**src/rtl/cla_pipe_addsub.sv**
```systemverilog
// Pipelined carry-lookahead adder/subtractor with valid/ready on both sides.
// Each stage resolves a slice of lookahead groups and registers the carry onward.
module cla_pipe_addsub #(
  parameter int WIDTH  = 32,
  parameter int GROUP  = 4,
  parameter int STAGES = 2
) (
  input  logic             clk,
  input  logic             rst_n,
  input  logic             in_valid,
  output logic             in_ready,
  input  logic [WIDTH-1:0] in_a,
  input  logic [WIDTH-1:0] in_b,
  input  logic             in_sub,
  input  logic             in_cin,
  output logic             out_valid,
  input  logic             out_ready,
  output logic [WIDTH-1:0] out_sum,
  output logic             out_c,
  output logic             out_v,
  output logic             out_z,
  output logic             out_n
);

  localparam int NG   = WIDTH / GROUP;
  localparam int GPS  = NG / STAGES;
  localparam int LAST = STAGES - 1;
  localparam int NP   = (STAGES > 1) ? STAGES - 1 : 1;

  // inter-stage entries: operands, partial sum, carry into next slice
  logic [NP-1:0]            pv;
  logic [NP-1:0][WIDTH-1:0] pa;
  logic [NP-1:0][WIDTH-1:0] pb;
  logic [NP-1:0][WIDTH-1:0] ps;
  logic [NP-1:0]            pc;

  // final stage entry
  logic             ov;
  logic [WIDTH-1:0] osum;
  logic             oc;
  logic             ovf;
  logic             oz;
  logic             on;

  // stage inputs and results
  logic [STAGES-1:0][WIDTH-1:0] xa;
  logic [STAGES-1:0][WIDTH-1:0] xb;
  logic [STAGES-1:0][WIDTH-1:0] xs;
  logic [STAGES-1:0]            xc;
  logic [STAGES-1:0]            xv;
  logic [STAGES-1:0][WIDTH-1:0] ns;
  logic [STAGES-1:0]            nc;
  logic                         nvf;
  logic                         nz;
  logic                         nn;
  logic [STAGES-1:0]            ld;

  logic [GROUP-1:0] gg;
  logic [GROUP-1:0] pp;
  logic [GROUP:0]   cv;
  logic             cc;
  logic             cm;
  int               base;

  // all group carries as flat sums of products over g/p
  function automatic logic [GROUP:0] gcarry(
    input logic [GROUP-1:0] g,
    input logic [GROUP-1:0] p,
    input logic             ci
  );
    logic [GROUP:0] c;
    logic           t;
    c    = '0;
    c[0] = ci;
    for (int j = 1; j <= GROUP; j++) begin
      for (int i = 0; i < j; i++) begin
        t = g[i];
        for (int m = i + 1; m < j; m++) t = t & p[m];
        c[j] = c[j] | t;
      end
      t = ci;
      for (int m = 0; m < j; m++) t = t & p[m];
      c[j] = c[j] | t;
    end
    return c;
  endfunction

  // route each stage's source entry: stage 0 takes prepared operands
  always_comb begin
    xa    = '0;
    xb    = '0;
    xs    = '0;
    xc    = '0;
    xv    = '0;
    xa[0] = in_a;
    xb[0] = in_sub ? ~in_b : in_b;
    xc[0] = in_sub ^ in_cin;
    xv[0] = in_valid;
    for (int k = 1; k < STAGES; k++) begin
      xa[k] = pa[k-1];
      xb[k] = pb[k-1];
      xs[k] = ps[k-1];
      xc[k] = pc[k-1];
      xv[k] = pv[k-1];
    end
  end

  // resolve each stage's slice of groups, rippling group carries
  always_comb begin
    ns   = '0;
    nc   = '0;
    gg   = '0;
    pp   = '0;
    cv   = '0;
    cc   = 1'b0;
    cm   = 1'b0;
    base = 0;
    for (int k = 0; k < STAGES; k++) begin
      ns[k] = xs[k];
      cc    = xc[k];
      for (int gi = 0; gi < GPS; gi++) begin
        base = (k * GPS + gi) * GROUP;
        gg   = xa[k][base +: GROUP] & xb[k][base +: GROUP];
        pp   = xa[k][base +: GROUP] ^ xb[k][base +: GROUP];
        cv   = gcarry(gg, pp, cc);
        ns[k][base +: GROUP] = pp ^ cv[GROUP-1:0];
        cm   = cv[GROUP-1];
        cc   = cv[GROUP];
      end
      nc[k] = cc;
    end
    nvf = cm ^ nc[LAST];
    nz  = (ns[LAST] == '0);
    nn  = ns[LAST][WIDTH-1];
  end

  // a stage loads when empty or when its successor loads
  always_comb begin
    ld       = '0;
    ld[LAST] = !ov || out_ready;
    for (int k = STAGES - 2; k >= 0; k--) begin
      ld[k] = !pv[k] || ld[k+1];
    end
  end

  assign in_ready = ld[0];

  // inter-stage registers
  always_ff @(posedge clk or negedge rst_n) begin
    if (!rst_n) begin
      pv <= '0;
      pa <= '0;
      pb <= '0;
      ps <= '0;
      pc <= '0;
    end else begin
      for (int k = 0; k < LAST; k++) begin
        if (ld[k]) pv[k] <= xv[k];
        if (ld[k] && xv[k]) begin
          pa[k] <= xa[k];
          pb[k] <= xb[k];
          ps[k] <= ns[k];
          pc[k] <= nc[k];
        end
      end
    end
  end

  // output register: sum and flags land together
  always_ff @(posedge clk or negedge rst_n) begin
    if (!rst_n) begin
      ov   <= 1'b0;
      osum <= '0;
      oc   <= 1'b0;
      ovf  <= 1'b0;
      oz   <= 1'b0;
      on   <= 1'b0;
    end else begin
      if (ld[LAST]) ov <= xv[LAST];
      if (ld[LAST] && xv[LAST]) begin
        osum <= ns[LAST];
        oc   <= nc[LAST];
        ovf  <= nvf;
        oz   <= nz;
        on   <= nn;
      end
    end
  end

  assign out_valid = ov;
  assign out_sum   = osum;
  assign out_c     = oc;
  assign out_v     = ovf;
  assign out_z     = oz;
  assign out_n     = on;

endmodule
```
**config.mk**
```make
export PLATFORM = asap7
export DESIGN_NAME = cla_pipe_addsub
export DESIGN_NICKNAME = d
export VERILOG_FILES = /design/src/rtl/cla_pipe_addsub.sv
export SDC_FILE = /design/constraint.sdc
export NUM_CORES = 1
export LEC_CHECK = 0
export ABC_AREA = 1
export ABC_CLOCK_PERIOD_IN_PS = 560
export BUFFER_PORTS_ARGS = -buffer_cell BUFx2_ASAP7_75t_R
export CAP_MARGIN = 20
export CORE_MARGIN = 1.2
export CORE_UTILIZATION = 30
export CORNER = BC
export CTS_BUF_LIST = BUFx16f_ASAP7_75t_R
export DETAILED_ROUTE_END_ITERATION = 10
export GPL_TIMING_DRIVEN = 0
export HOLD_SLACK_MARGIN = 12.0
export SETUP_SLACK_MARGIN = 15.0
export SLEW_MARGIN = 10
export SYNTH_ARGS = -nofsm -noshare
export SYNTH_HDL_FRONTEND = slang
export SYNTH_SLANG_ARGS = --single-unit
```
**constraint.sdc**
```tcl
# times in ps, capacitances in fF
create_clock -name clk -period 560 [get_ports clk]
set_clock_uncertainty 15 [all_clocks]
set_input_delay 112 -clock clk [delete_from_list [all_inputs] [get_ports clk]]
set_output_delay 112 -clock clk [all_outputs]
set_load 1 [all_outputs]
```
==> results of run 1 <==
cells by family (layout without fill, tap and decap cells):
kind of cell	Yosys count	in the layout
simple gates	152	152
compound gates	119	119
buf+inv	106	229
flops	86	86
xor+xnor	64	64
fa+ha+maj	18	18
other cells	1	86
through the flow:
| stage | utilization | std cells | hold WS [ps] | area [µm²] | worst slack [ps] |
|---|---|---|---|---|---|
| floorplan | - | 631 | 24.6 | 81.3 | 77.1 |
| global placement | 0.369 | 853 | 26.1 | 92.4 | 49.0 |
| detailed placement | 0.372 | 855 | 26.6 | 93.0 | 50.4 |
| CTS | 0.385 | 870 | 26.5 | 96.3 | 75.3 |
| global route | 0.385 | 870 | 28.4 | 96.3 | 58.8 |
| finish | 0.385 | 870 | 26.0 | 96.3 | 78.2 |
cell usage in the layout (no fill, tap or decap), drive strengths merged, types with 3 or more instances in the layout:
master	n
NOR2	89
OR2	3
AND2	13
AO21	72
OA21	16
TIEHI	86
DFFASRHQN	86
OAI22	3
XNOR2	8
INV	90
AND3	3
AND4	6
FA	16
BUF	139
AO22	3
XOR2	56
NAND2	32
AOI21	9
OAI21	13
cell usage after synthesis, types with 3 or more instances:
master                   instances
BUFx2_ASAP7_75t_R               20
XOR2x2_ASAP7_75t_R              50
AOI21x1_ASAP7_75t_R              9
FAx1_ASAP7_75t_R                16
INVx1_ASAP7_75t_R               83
XNOR2x2_ASAP7_75t_R              8
OAI22x1_ASAP7_75t_R              3
OAI21x1_ASAP7_75t_R             13
XOR2x1_ASAP7_75t_R               6
NAND2x1_ASAP7_75t_R             31
AO22x1_ASAP7_75t_R               3
NOR2x1_ASAP7_75t_R              89
AO21x1_ASAP7_75t_R              72
AND4x1_ASAP7_75t_R               6
AND2x2_ASAP7_75t_R              13
DFFASRHQNx1_ASAP7_75t_R         86
AND3x1_ASAP7_75t_R               3
OA21x2_ASAP7_75t_R              16
OR2x2_ASAP7_75t_R                3
sequential cells by signal (all words and copies together), names as in the netlist:
signal / flops
out_sum: 31
pa: 16
pb: 16
ps: 16
out_c: 1
out_n: 1
out_v: 1
out_valid: 1
out_z: 1
pc: 1
pv: 1
worst min path at each step:
stage,startpoint,end,slack (ps),depth (start not counted)
2_1_floorplan,pv$_DFFE_PN0P_,out_valid$_DFFE_PN0P_,25,1
3_3_place_gp,pv$_DFFE_PN0P_,out_valid$_DFFE_PN0P_,26,1
3_5_place_dp,pv$_DFFE_PN0P_,out_valid$_DFFE_PN0P_,27,1
4_1_cts,pv$_DFFE_PN0P_,out_valid$_DFFE_PN0P_,27,1
5_1_grt,pv$_DFFE_PN0P_,out_valid$_DFFE_PN0P_,28,1
6_report,pv$_DFFE_PN0P_,out_valid$_DFFE_PN0P_,26,1
layout make-up:
class,instances,area [µm²],share of cell area
plain buffers,22,1.87,0.0194
clock buffers,9,2.89,0.0300
clock inverters,6,0.379,0.00394
inverters,84,3.69,0.0383
multi-input cells,353,39.3,0.409
flip-flops and latches,86,32.6,0.339
well taps,116,3.38,0.0351
tie cells,86,3.76,0.0391
repair buffers,108,8.37,0.0869
per-layer routing:
layer	share of wire	track usage	routed length (µm)	vias up
M1	-	-	-	1972
M2	0.41	0.136	662	2766
M3	0.45	0.105	716	234
M4	0.074	0.0182	119	81
M5	0.063	0.0272	100	0
M6	0	0	0	0
M7	0	0	0	-
power breakdown:
part / switching (mW) / internal (mW) / total (mW)
Sequential: 0.0510 / 0.287 / 0.338
Combinational: 0.185 / 0.199 / 0.384
Clock: 0.0961 / 0.150 / 0.246
==> flow_summary.toml, run 1 <==
[status]
outcome = "finished clean"

[synth]
synth_top_flop_cell = "DFFASRHQNx1_ASAP7_75t_R"
yosysTopAreaCell = "DFFASRHQNx1_ASAP7_75t_R"
synthCells = 546
syn_area_per_cell_um2 = 0.142
yosysWarnings = 1
register_bit_total_from_synthesis = 86
post_synth_xor_area_fraction = 0.134
synth_top_area_frac = 0.420
largest_family_of_logic_cells_by_synthesized_area = "simple AND/OR/NAND/NOR gates"
synth_top_cells_by_area = "DFFASRHQNx1_ASAP7_75t_R, XOR2x2_ASAP7_75t_R, NOR2x1_ASAP7_75t_R"
netlist_area_um2 = 77.5
yosys.area_share.adder = 0.0455
ys_async_sr_fraction = 1.00
fraction_of_the_mapped_netlist_area_in_compound_gates = 0.151
synth-seq-area-share = 0.420
synthSimpleGateAreaFrac = 0.177
netlist-cell-type-count = 31

[setup_path]
wp_data_required_ps = 567
critPathKind = "reg -> reg"
worst_setup_path_start_kind = "register"
worst_path_dominant_cell_family = "simple AND/OR/NAND/NOR gates"
crit_buf_inv = 3
arrival_ps = 489
cp_common_cell = "OAI21x1_ASAP7_75t_R"
timing.critical_path.cells = "AO22x1 > OAI22x1 > FAx1 > INVx1 > FAx1 > NOR2x1 > NOR2x1 > AOI21x1 > OAI21x1 > AOI21x1 > NAND3x1 > OAI21x1 > NAND2x2 > OAI21x1 > INVx1 > FAx1 > INVx1 > AND4x1 > AND4x1 > NAND2x1 > OR4x1 > NOR2x1 > NAND2x1 > OAI21x1"
ff2ff_setup_slack_ps = 78
critical_path.reg2reg.startpoint = "pb[17]$_DFFE_PN0P_"
cp-startpoint = "pb[17]$_DFFE_PN0P_"
critical_path_depth = 24
cp_slowest_stage_delay_ps = 52
worstSetupEndpoint = "out_z$_DFFE_PN0P_"
timing.critical_path.slowest_stage_cell = "DFFASRHQNx1_ASAP7_75t_R"
r2r.worst_path.cells = 24
endpoint_kind = "register"
r2r_end = "out_z$_DFFE_PN0P_"
worst-path-max-fanout = 4

[power_and_ir_drop]
irDropWorstVdd_mv = 2.82
power.leakage_nw = 49.1
total_power_of_the_final_layout_mw = 0.968
pwr_density_cell_mw_per_mm2 = 10100

[timing]
hold_viol_final = 0
setup-violations-final = 0
final.min_clock_period_ps = 482
post-route-period-util = 0.860
worstMarginPinSlew_ps = 105
drv_slew = 0
achievable-frequency_ghz = 2.08
fin_setup_tns_ps = 0
setup_repair_after_global_routing_missed_its_margin = "false"
relSlewSlack = 0.672

[place]
place_hpwl_um = 1340
gp_congestion = 0.536
portBuffers = 106

[route]
firstDrtPassIters = 3
routed_wire_length_per_instance_um = 1.84
wl_final_um = 1600
antenna_violating_nets_post_route = 0
initialDrtViolationCount = 111
drcViolationCount = 0
detail_route.vias_per_cell = 5.81
dr_vias = 5053

[floorplan]
die_area_um2 = 341
initial_core_util = 0.310
die_w_um = 18.5
fp.dieH_um = 18.5
core_area_um2 = 250
rows = 58
io-pin-count = 108

[layout]
drive_gt1_frac = 0.316
n_antenna_cell = 0
layout.filler_cells = 1305
area_growth_pct = 24.2
design.final.nets = 836

[cts]
cts.root.buffer_cell = "BUFx16f_ASAP7_75t_R"
post_cts_setup_repair_buffer_count = 0
post_cts_resized = 0
clock_tree.buffer_depth = 2
cts_hold_repair.buffers = 0
cts-buffers-inserted = 9
cts_num_sinks = 86
cts_htree_levels = 3
clk_transition_reported_paths_ps = 9
clock_latency_ps = 39
tritoncts = "done"

[grt]
pin_count_of_the_biggest_net_entering_global_routing = 33
globalRoute.totalOverflow = 0
global_route.usage.total = 0.0579
grt_first_pass_wirelength_um = 2500
vias_in_the_first_global_route = 4867

[min_path]
hold_path_class = "reg -> reg"

[run]
cap_violations = 0
No activity file was read; power rests on OpenSTA's default activity.
==> inputs of run 2 (changes only) <==
- CORE_UTILIZATION: 30 -> 57
- PLACE_DENSITY: not set -> 0.82
==> run 2 against run 1 <==
  * Cell area shrank 0.85%
  * First-iteration DRC count shrank 17%
  * Register-to-register slack lost 5 ps
  * Worst hold slack gained 1.1 ps
==> flow_summary.toml, run 2 (same netlist as run 1, synthesis figures left out) <==
[status]
outcome = "finished clean"

[power_and_ir_drop]
power.leakage_nw = 49.2
p_int_mw = 0.637
seq_power_share = 0.349
p_sw_mw = 0.334
clock_power_share = 0.258
pwr_density_cell_mw_per_mm2 = 10200
irDropWorstVdd_mv = 3.72
combPwrFrac = 0.393
switching_share = 0.344

[setup_path]
wp_data_required_ps = 567
timing.critical_path.slowest_stage_cell = "DFFASRHQNx1_ASAP7_75t_R"
r2r_end = "out_z$_DFFE_PN0P_"
worst-path-max-fanout = 4
cp_common_cell = "OAI21x1_ASAP7_75t_R"
worst_setup_path_start_kind = "register"
critPathKind = "reg -> reg"
r2r.worst_path.cells = 24
cp_slowest_stage_delay_ps = 53
critical_path.reg2reg.startpoint = "pa[17]$_DFFE_PN0P_"
timing.critical_path.cells = "AO22x1 > OAI22x1 > FAx1 > INVx1 > FAx1 > NOR2x1 > NOR2x1 > AOI21x1 > OAI21x1 > AOI21x1 > NAND3x1 > OAI21x1 > NAND2x2 > OAI21x1 > INVx1 > FAx1 > INVx1 > AND4x1 > AND4x1 > NAND2x1 > OR4x1 > NOR2x1 > NAND2x1 > OAI21x1"
arrival_ps = 494
ff2ff_setup_slack_ps = 73
endpoint_kind = "register"

[timing]
setup_repair_after_global_routing_missed_its_margin = "false"
hold_viol_final = 0
drv_slew = 0
relSlewSlack = 0.708
worstMarginPinSlew_ps = 93.5
post-route-period-util = 0.869
final.min_clock_period_ps = 487
finalHoldWorstSlack_ps = 27.1
setup-violations-final = 0
fin_setup_tns_ps = 0
achievable-frequency_ghz = 2.05

[route]
detail_route.vias_per_cell = 6.11
firstDrtPassIters = 3
dr_vias = 5123
initialDrtViolationCount = 92
drcViolationCount = 0
routed_wire_length_per_instance_um = 1.71
wl_final_um = 1440
antenna_violating_nets_post_route = 0

[min_path]
holdCritStartpoint = "pv$_DFFE_PN0P_"
whs_path_cells = 1
min_to = "out_valid$_DFFE_PN0P_"
hold_path_class = "reg -> reg"

[floorplan]
rows = 42
io-pin-count = 108
die_w_um = 14.1
die_area_um2 = 198
initial_core_util = 0.589
core_area_um2 = 132
fp.dieH_um = 14.1

[place]
portBuffers = 106
place_hpwl_um = 1210
gp_congestion = 0.556

[cts]
cts_htree_levels = 3
post_cts_setup_repair_buffer_count = 0
tritoncts = "done"
cts_hold_repair.buffers = 0
clock_tree.buffer_depth = 2
cts_num_sinks = 86
post_cts_resized = 0
clk_transition_reported_paths_ps = 9
cts-buffers-inserted = 9
cts.root.buffer_cell = "BUFx16f_ASAP7_75t_R"
clock_latency_ps = 38

[grt]
vias_in_the_first_global_route = 4999
grt_first_pass_wirelength_um = 2310
globalRoute.totalOverflow = 0
global_route.usage.total = 0.0909
pin_count_of_the_biggest_net_entering_global_routing = 40

[layout]
post-route-util = 0.725
total_area_of_multi_input_combinational_cells_um2 = 39.3
total_area_of_sequential_cells_um2 = 32.6
area_growth_pct = 23.1
largest_register_ffs = 31
n_antenna_cell = 0
drive_gt1_frac = 0.318
layout_common_cells = "BUFx2_ASAP7_75t_R, NOR2x1_ASAP7_75t_R, DFFASRHQNx1_ASAP7_75t_R, TIEHIx1_ASAP7_75t_R, INVx1_ASAP7_75t_R"
layout.filler_cells = 660
design.final.nets = 836
layout_commonest_cell = "BUFx2_ASAP7_75t_R"

[run]
cap_violations = 0
run 2: changes by cell type in the layout (fill, tap and decap cells not counted):
cell	previous run	this run
INVx1_ASAP7_75t_R	85	84
INVx4_ASAP7_75t_R	0	3
INVx5_ASAP7_75t_R	1	0
run 2: worst max path at each step:
stage               slack [ps]            endpoint               start  cells after the start
CTS                         76   out_z$_DFFE_PN0P_  pa[17]$_DFFE_PN0P_                     24
finish                      73   out_z$_DFFE_PN0P_  pa[17]$_DFFE_PN0P_                     24
global placement            58  ps[10]$_DFFE_PN0P_              in_sub                     18
detailed placement          54  ps[10]$_DFFE_PN0P_              in_sub                     18
floorplan                   77  ps[11]$_DFFE_PN0P_              in_sub                     18
global route                57   out_z$_DFFE_PN0P_  pa[17]$_DFFE_PN0P_                     24
run 2: power by group through the flow:
stage | Sequential (mW) | Combinational [mW] | Clock, mW
2_1_floorplan | 0.335 | 0.296 | 0
3_3_place_gp | 0.342 | 0.376 | 0
3_5_place_dp | 0.343 | 0.384 | 0
4_1_cts | 0.340 | 0.385 | 0.250
5_1_grt | 0.343 | 0.401 | 0.258
6_report | 0.339 | 0.382 | 0.250
run 2: layer usage:
metal / up-vias / routed length [µm] / global-route usage
M1: 1972 / - / -
M5: 0 / 76 / 0.0375
M2: 2753 / 497 / 0.206
M3: 334 / 679 / 0.176
M6: 0 / 0 / 0
M4: 64 / 183 / 0.0300
M7: - / 0 / 0
run 2: cell type report:
| cell class | instances | area share |
|---|---|---|
| tie cells | 86 | 0.0394 |
| well taps | 84 | 0.0257 |
| multi-input cells | 353 | 0.412 |
| clock buffers | 9 | 0.0302 |
| plain buffers | 22 | 0.0196 |
| repair buffers | 108 | 0.0877 |
| flip-flops and latches | 86 | 0.342 |
| inverters | 84 | 0.0386 |
| clock inverters | 7 | 0.00519 |
run 2: per-stage QoR:
step	worst slack [ps]	cell area, µm²	total power [mW]	cells
5_1_grt	56.5	95.5	1.00	839
4_1_cts	75.9	95.5	0.975	839
2_1_floorplan	77.1	81.3	0.632	631
6_report	73.4	95.5	0.971	839
3_5_place_dp	54.1	92.1	0.726	823
3_3_place_gp	57.9	91.4	0.718	821
run 2: critical path: cells and delay by family, from the launching register on:
kind | cells | cell delay [ps]
and+or+nand+nor | 10 | 155
AOI/OAI and AO/OA | 8 | 116
adders and majority gates | 3 | 93
DFF | 1 | 53
buffers and inverters | 3 | 35
==> inputs of run 3 (changes only) <==
- CORE_UTILIZATION: 57 -> 50
- PLACE_DENSITY: 0.82 -> 0.74
==> run 3 against run 2 <==
  * Sequential power is essentially flat
  * Non-clock buffer count unchanged
  * Critical path depth stayed put
  * Wire length increased by 3.3%
  * Die area up 12%
  * Worst hold slack improved by 0.31 ps
  * Register-to-register slack better by 3 ps
==> flow_summary.toml, run 3 (same netlist as run 1, synthesis figures left out) <==
[route]
drcViolationCount = 0
wirelength_m2_um = 544
antenna_violating_nets_post_route = 0
detail_route.vias_per_cell = 6.10
initialDrtViolationCount = 105
m4RoutedLength_um = 163
routed.top_layer = "M5"
firstDrtPassIters = 3
routed_wire_length_per_instance_um = 1.76
m3_length_um = 699
dr_vias = 5152
wl_final_um = 1480

[setup_path]
arrival_ps = 493
worst_setup_path_start_kind = "register"
worst-path-max-fanout = 4
cp_common_cell = "OAI21x1_ASAP7_75t_R"
worst_path_dominant_cell_family = "simple AND/OR/NAND/NOR gates"
timing.critical_path.cells = "AO22x1 > OAI22x1 > FAx1 > INVx1 > FAx1 > NOR2x1 > NOR2x1 > AOI21x1 > OAI21x1 > AOI21x1 > NAND3x1 > OAI21x1 > NAND2x2 > OAI21x1 > INVx1 > FAx1 > INVx1 > AND4x1 > AND4x1 > NAND2x1 > OR4x1 > NOR2x1 > NAND2x1 > OAI21x1"
timing.critical_path.slowest_stage_cell = "DFFASRHQNx1_ASAP7_75t_R"
critPathKind = "reg -> reg"
endpoint_kind = "register"
wp_data_required_ps = 569
cp_slowest_stage_delay_ps = 53
crit_buf_inv = 3

[timing]
final_critical_path_setup_slack_ps = 76.0
finalHoldWorstSlack_ps = 27.4
setup-violations-final = 0
final.min_clock_period_ps = 484
achievable-frequency_ghz = 2.07
drv_slew = 0
relSlewSlack = 0.724
post-route-period-util = 0.864
setup_repair_after_global_routing_missed_its_margin = "false"
fin_setup_tns_ps = 0
worstMarginPinSlew_ps = 88.4
hold_viol_final = 0

[grt]
vias_in_the_first_global_route = 5085
pin_count_of_the_biggest_net_entering_global_routing = 35
global_route.usage.total = 0.0842
globalRoute.totalOverflow = 0
grt_first_pass_wirelength_um = 2440

[cts]
cts_num_sinks = 86
post_cts_resized = 0
post_cts_setup_repair_buffer_count = 0
clk_transition_reported_paths_ps = 9
clock_tree.buffer_depth = 2
tritoncts = "done"
cts-buffers-inserted = 9
cts_htree_levels = 3
cts_hold_repair.buffers = 0
cts.root.buffer_cell = "BUFx16f_ASAP7_75t_R"
clock_latency_ps = 40

[layout]
total_area_of_sequential_cells_um2 = 32.6
drive_gt1_frac = 0.319
area_growth_pct = 23.4
total_area_of_multi_input_combinational_cells_um2 = 39.3
layout_common_cells = "BUFx2_ASAP7_75t_R, NOR2x1_ASAP7_75t_R, DFFASRHQNx1_ASAP7_75t_R, TIEHIx1_ASAP7_75t_R, INVx1_ASAP7_75t_R"
n_antenna_cell = 0
design.final.nets = 836
largest_register_ffs = 31
layout.filler_cells = 817
layout_commonest_cell = "BUFx2_ASAP7_75t_R"

[min_path]
hold_path_class = "reg -> reg"

[run]
cap_violations = 0

[floorplan]
initial_core_util = 0.516
die_w_um = 14.9
die_area_um2 = 221
core_area_um2 = 150
fp.dieH_um = 14.9
io-pin-count = 108
rows = 45

[place]
gp_congestion = 0.556
place_hpwl_um = 1240
portBuffers = 106
placement.setup.worst_slack_ps = 52.6

[status]
outcome = "finished clean"

[power_and_ir_drop]
power.leakage_nw = 49.3
pwr_density_cell_mw_per_mm2 = 10200
irDropWorstVdd_mv = 3.05
run 3: cell count changes in the layout (fill, tap and decap cells not counted):
cell,change
INVx5_ASAP7_75t_R,+3
INVx4_ASAP7_75t_R,-2
INVx1_ASAP7_75t_R,-1
run 3: area by class of cell:
| class | count | share of cell area |
|---|---|---|
| clock buffers | 9 | 0.0302 |
| plain buffers | 22 | 0.0195 |
| inverters | 84 | 0.0385 |
| clock inverters | 7 | 0.00609 |
| flip-flops and latches | 86 | 0.341 |
| well taps | 90 | 0.0274 |
| repair buffers | 108 | 0.0874 |
| tie cells | 86 | 0.0393 |
| multi-input cells | 353 | 0.411 |
run 3: worst register-to-register path, delay by kind of cell, from the launching register on:
| kind | cells | stage delay (ps) |
|---|---|---|
| AND/OR/NAND/NOR | 10 | 157 |
| AO/OA/AOI/OAI | 8 | 118 |
| adder cells (fa/ha/maj) | 3 | 93 |
| flip-flops | 1 | 53 |
| buffers and inverters | 3 | 35 |
run 3: stage by stage:
step	cells	cell area, µm²	util	total power [mW]
2_1_floorplan	631	81.3	-	0.632
3_3_place_gp	827	91.6	0.610	0.720
3_5_place_dp	829	92.2	0.614	0.727
4_1_cts	845	95.7	0.637	0.983
5_1_grt	845	95.7	0.637	1.01
6_report	845	95.7	0.637	0.978
run 3: where the power goes:
part | switching (mW) | total (mW) | internal, mW
Sequential | 0.0519 | 0.339 | 0.287
Clock | 0.103 | 0.256 | 0.153
Combinational | 0.184 | 0.383 | 0.199
run 3: per-layer routing:
| layer | GRT usage | up-vias |
|---|---|---|
| M1 | - | 1973 |
| M2 | 0.192 | 2778 |
| M3 | 0.159 | 330 |
| M4 | 0.0284 | 71 |
| M5 | 0.0335 | 0 |
| M6 | 0 | 0 |
| M7 | 0 | - |
run 3: path summary, 6_finish.rpt:
path,cells after the start,to,slack (ps),start
min in group asynchronous,1,out_valid$_DFFE_PN0P_,69,rst_n
max in group asynchronous,3,out_sum[24]$_DFFE_PN0P_,371,rst_n
worst min-delay path,1,out_valid$_DFFE_PN0P_,27,pv$_DFFE_PN0P_
worst max register to register,24,out_z$_DFFE_PN0P_,76,pa[17]$_DFFE_PN0P_
worst max-delay path,24,out_z$_DFFE_PN0P_,76,pa[17]$_DFFE_PN0P_
worst min register to register,1,out_valid$_DFFE_PN0P_,27,pv$_DFFE_PN0P_
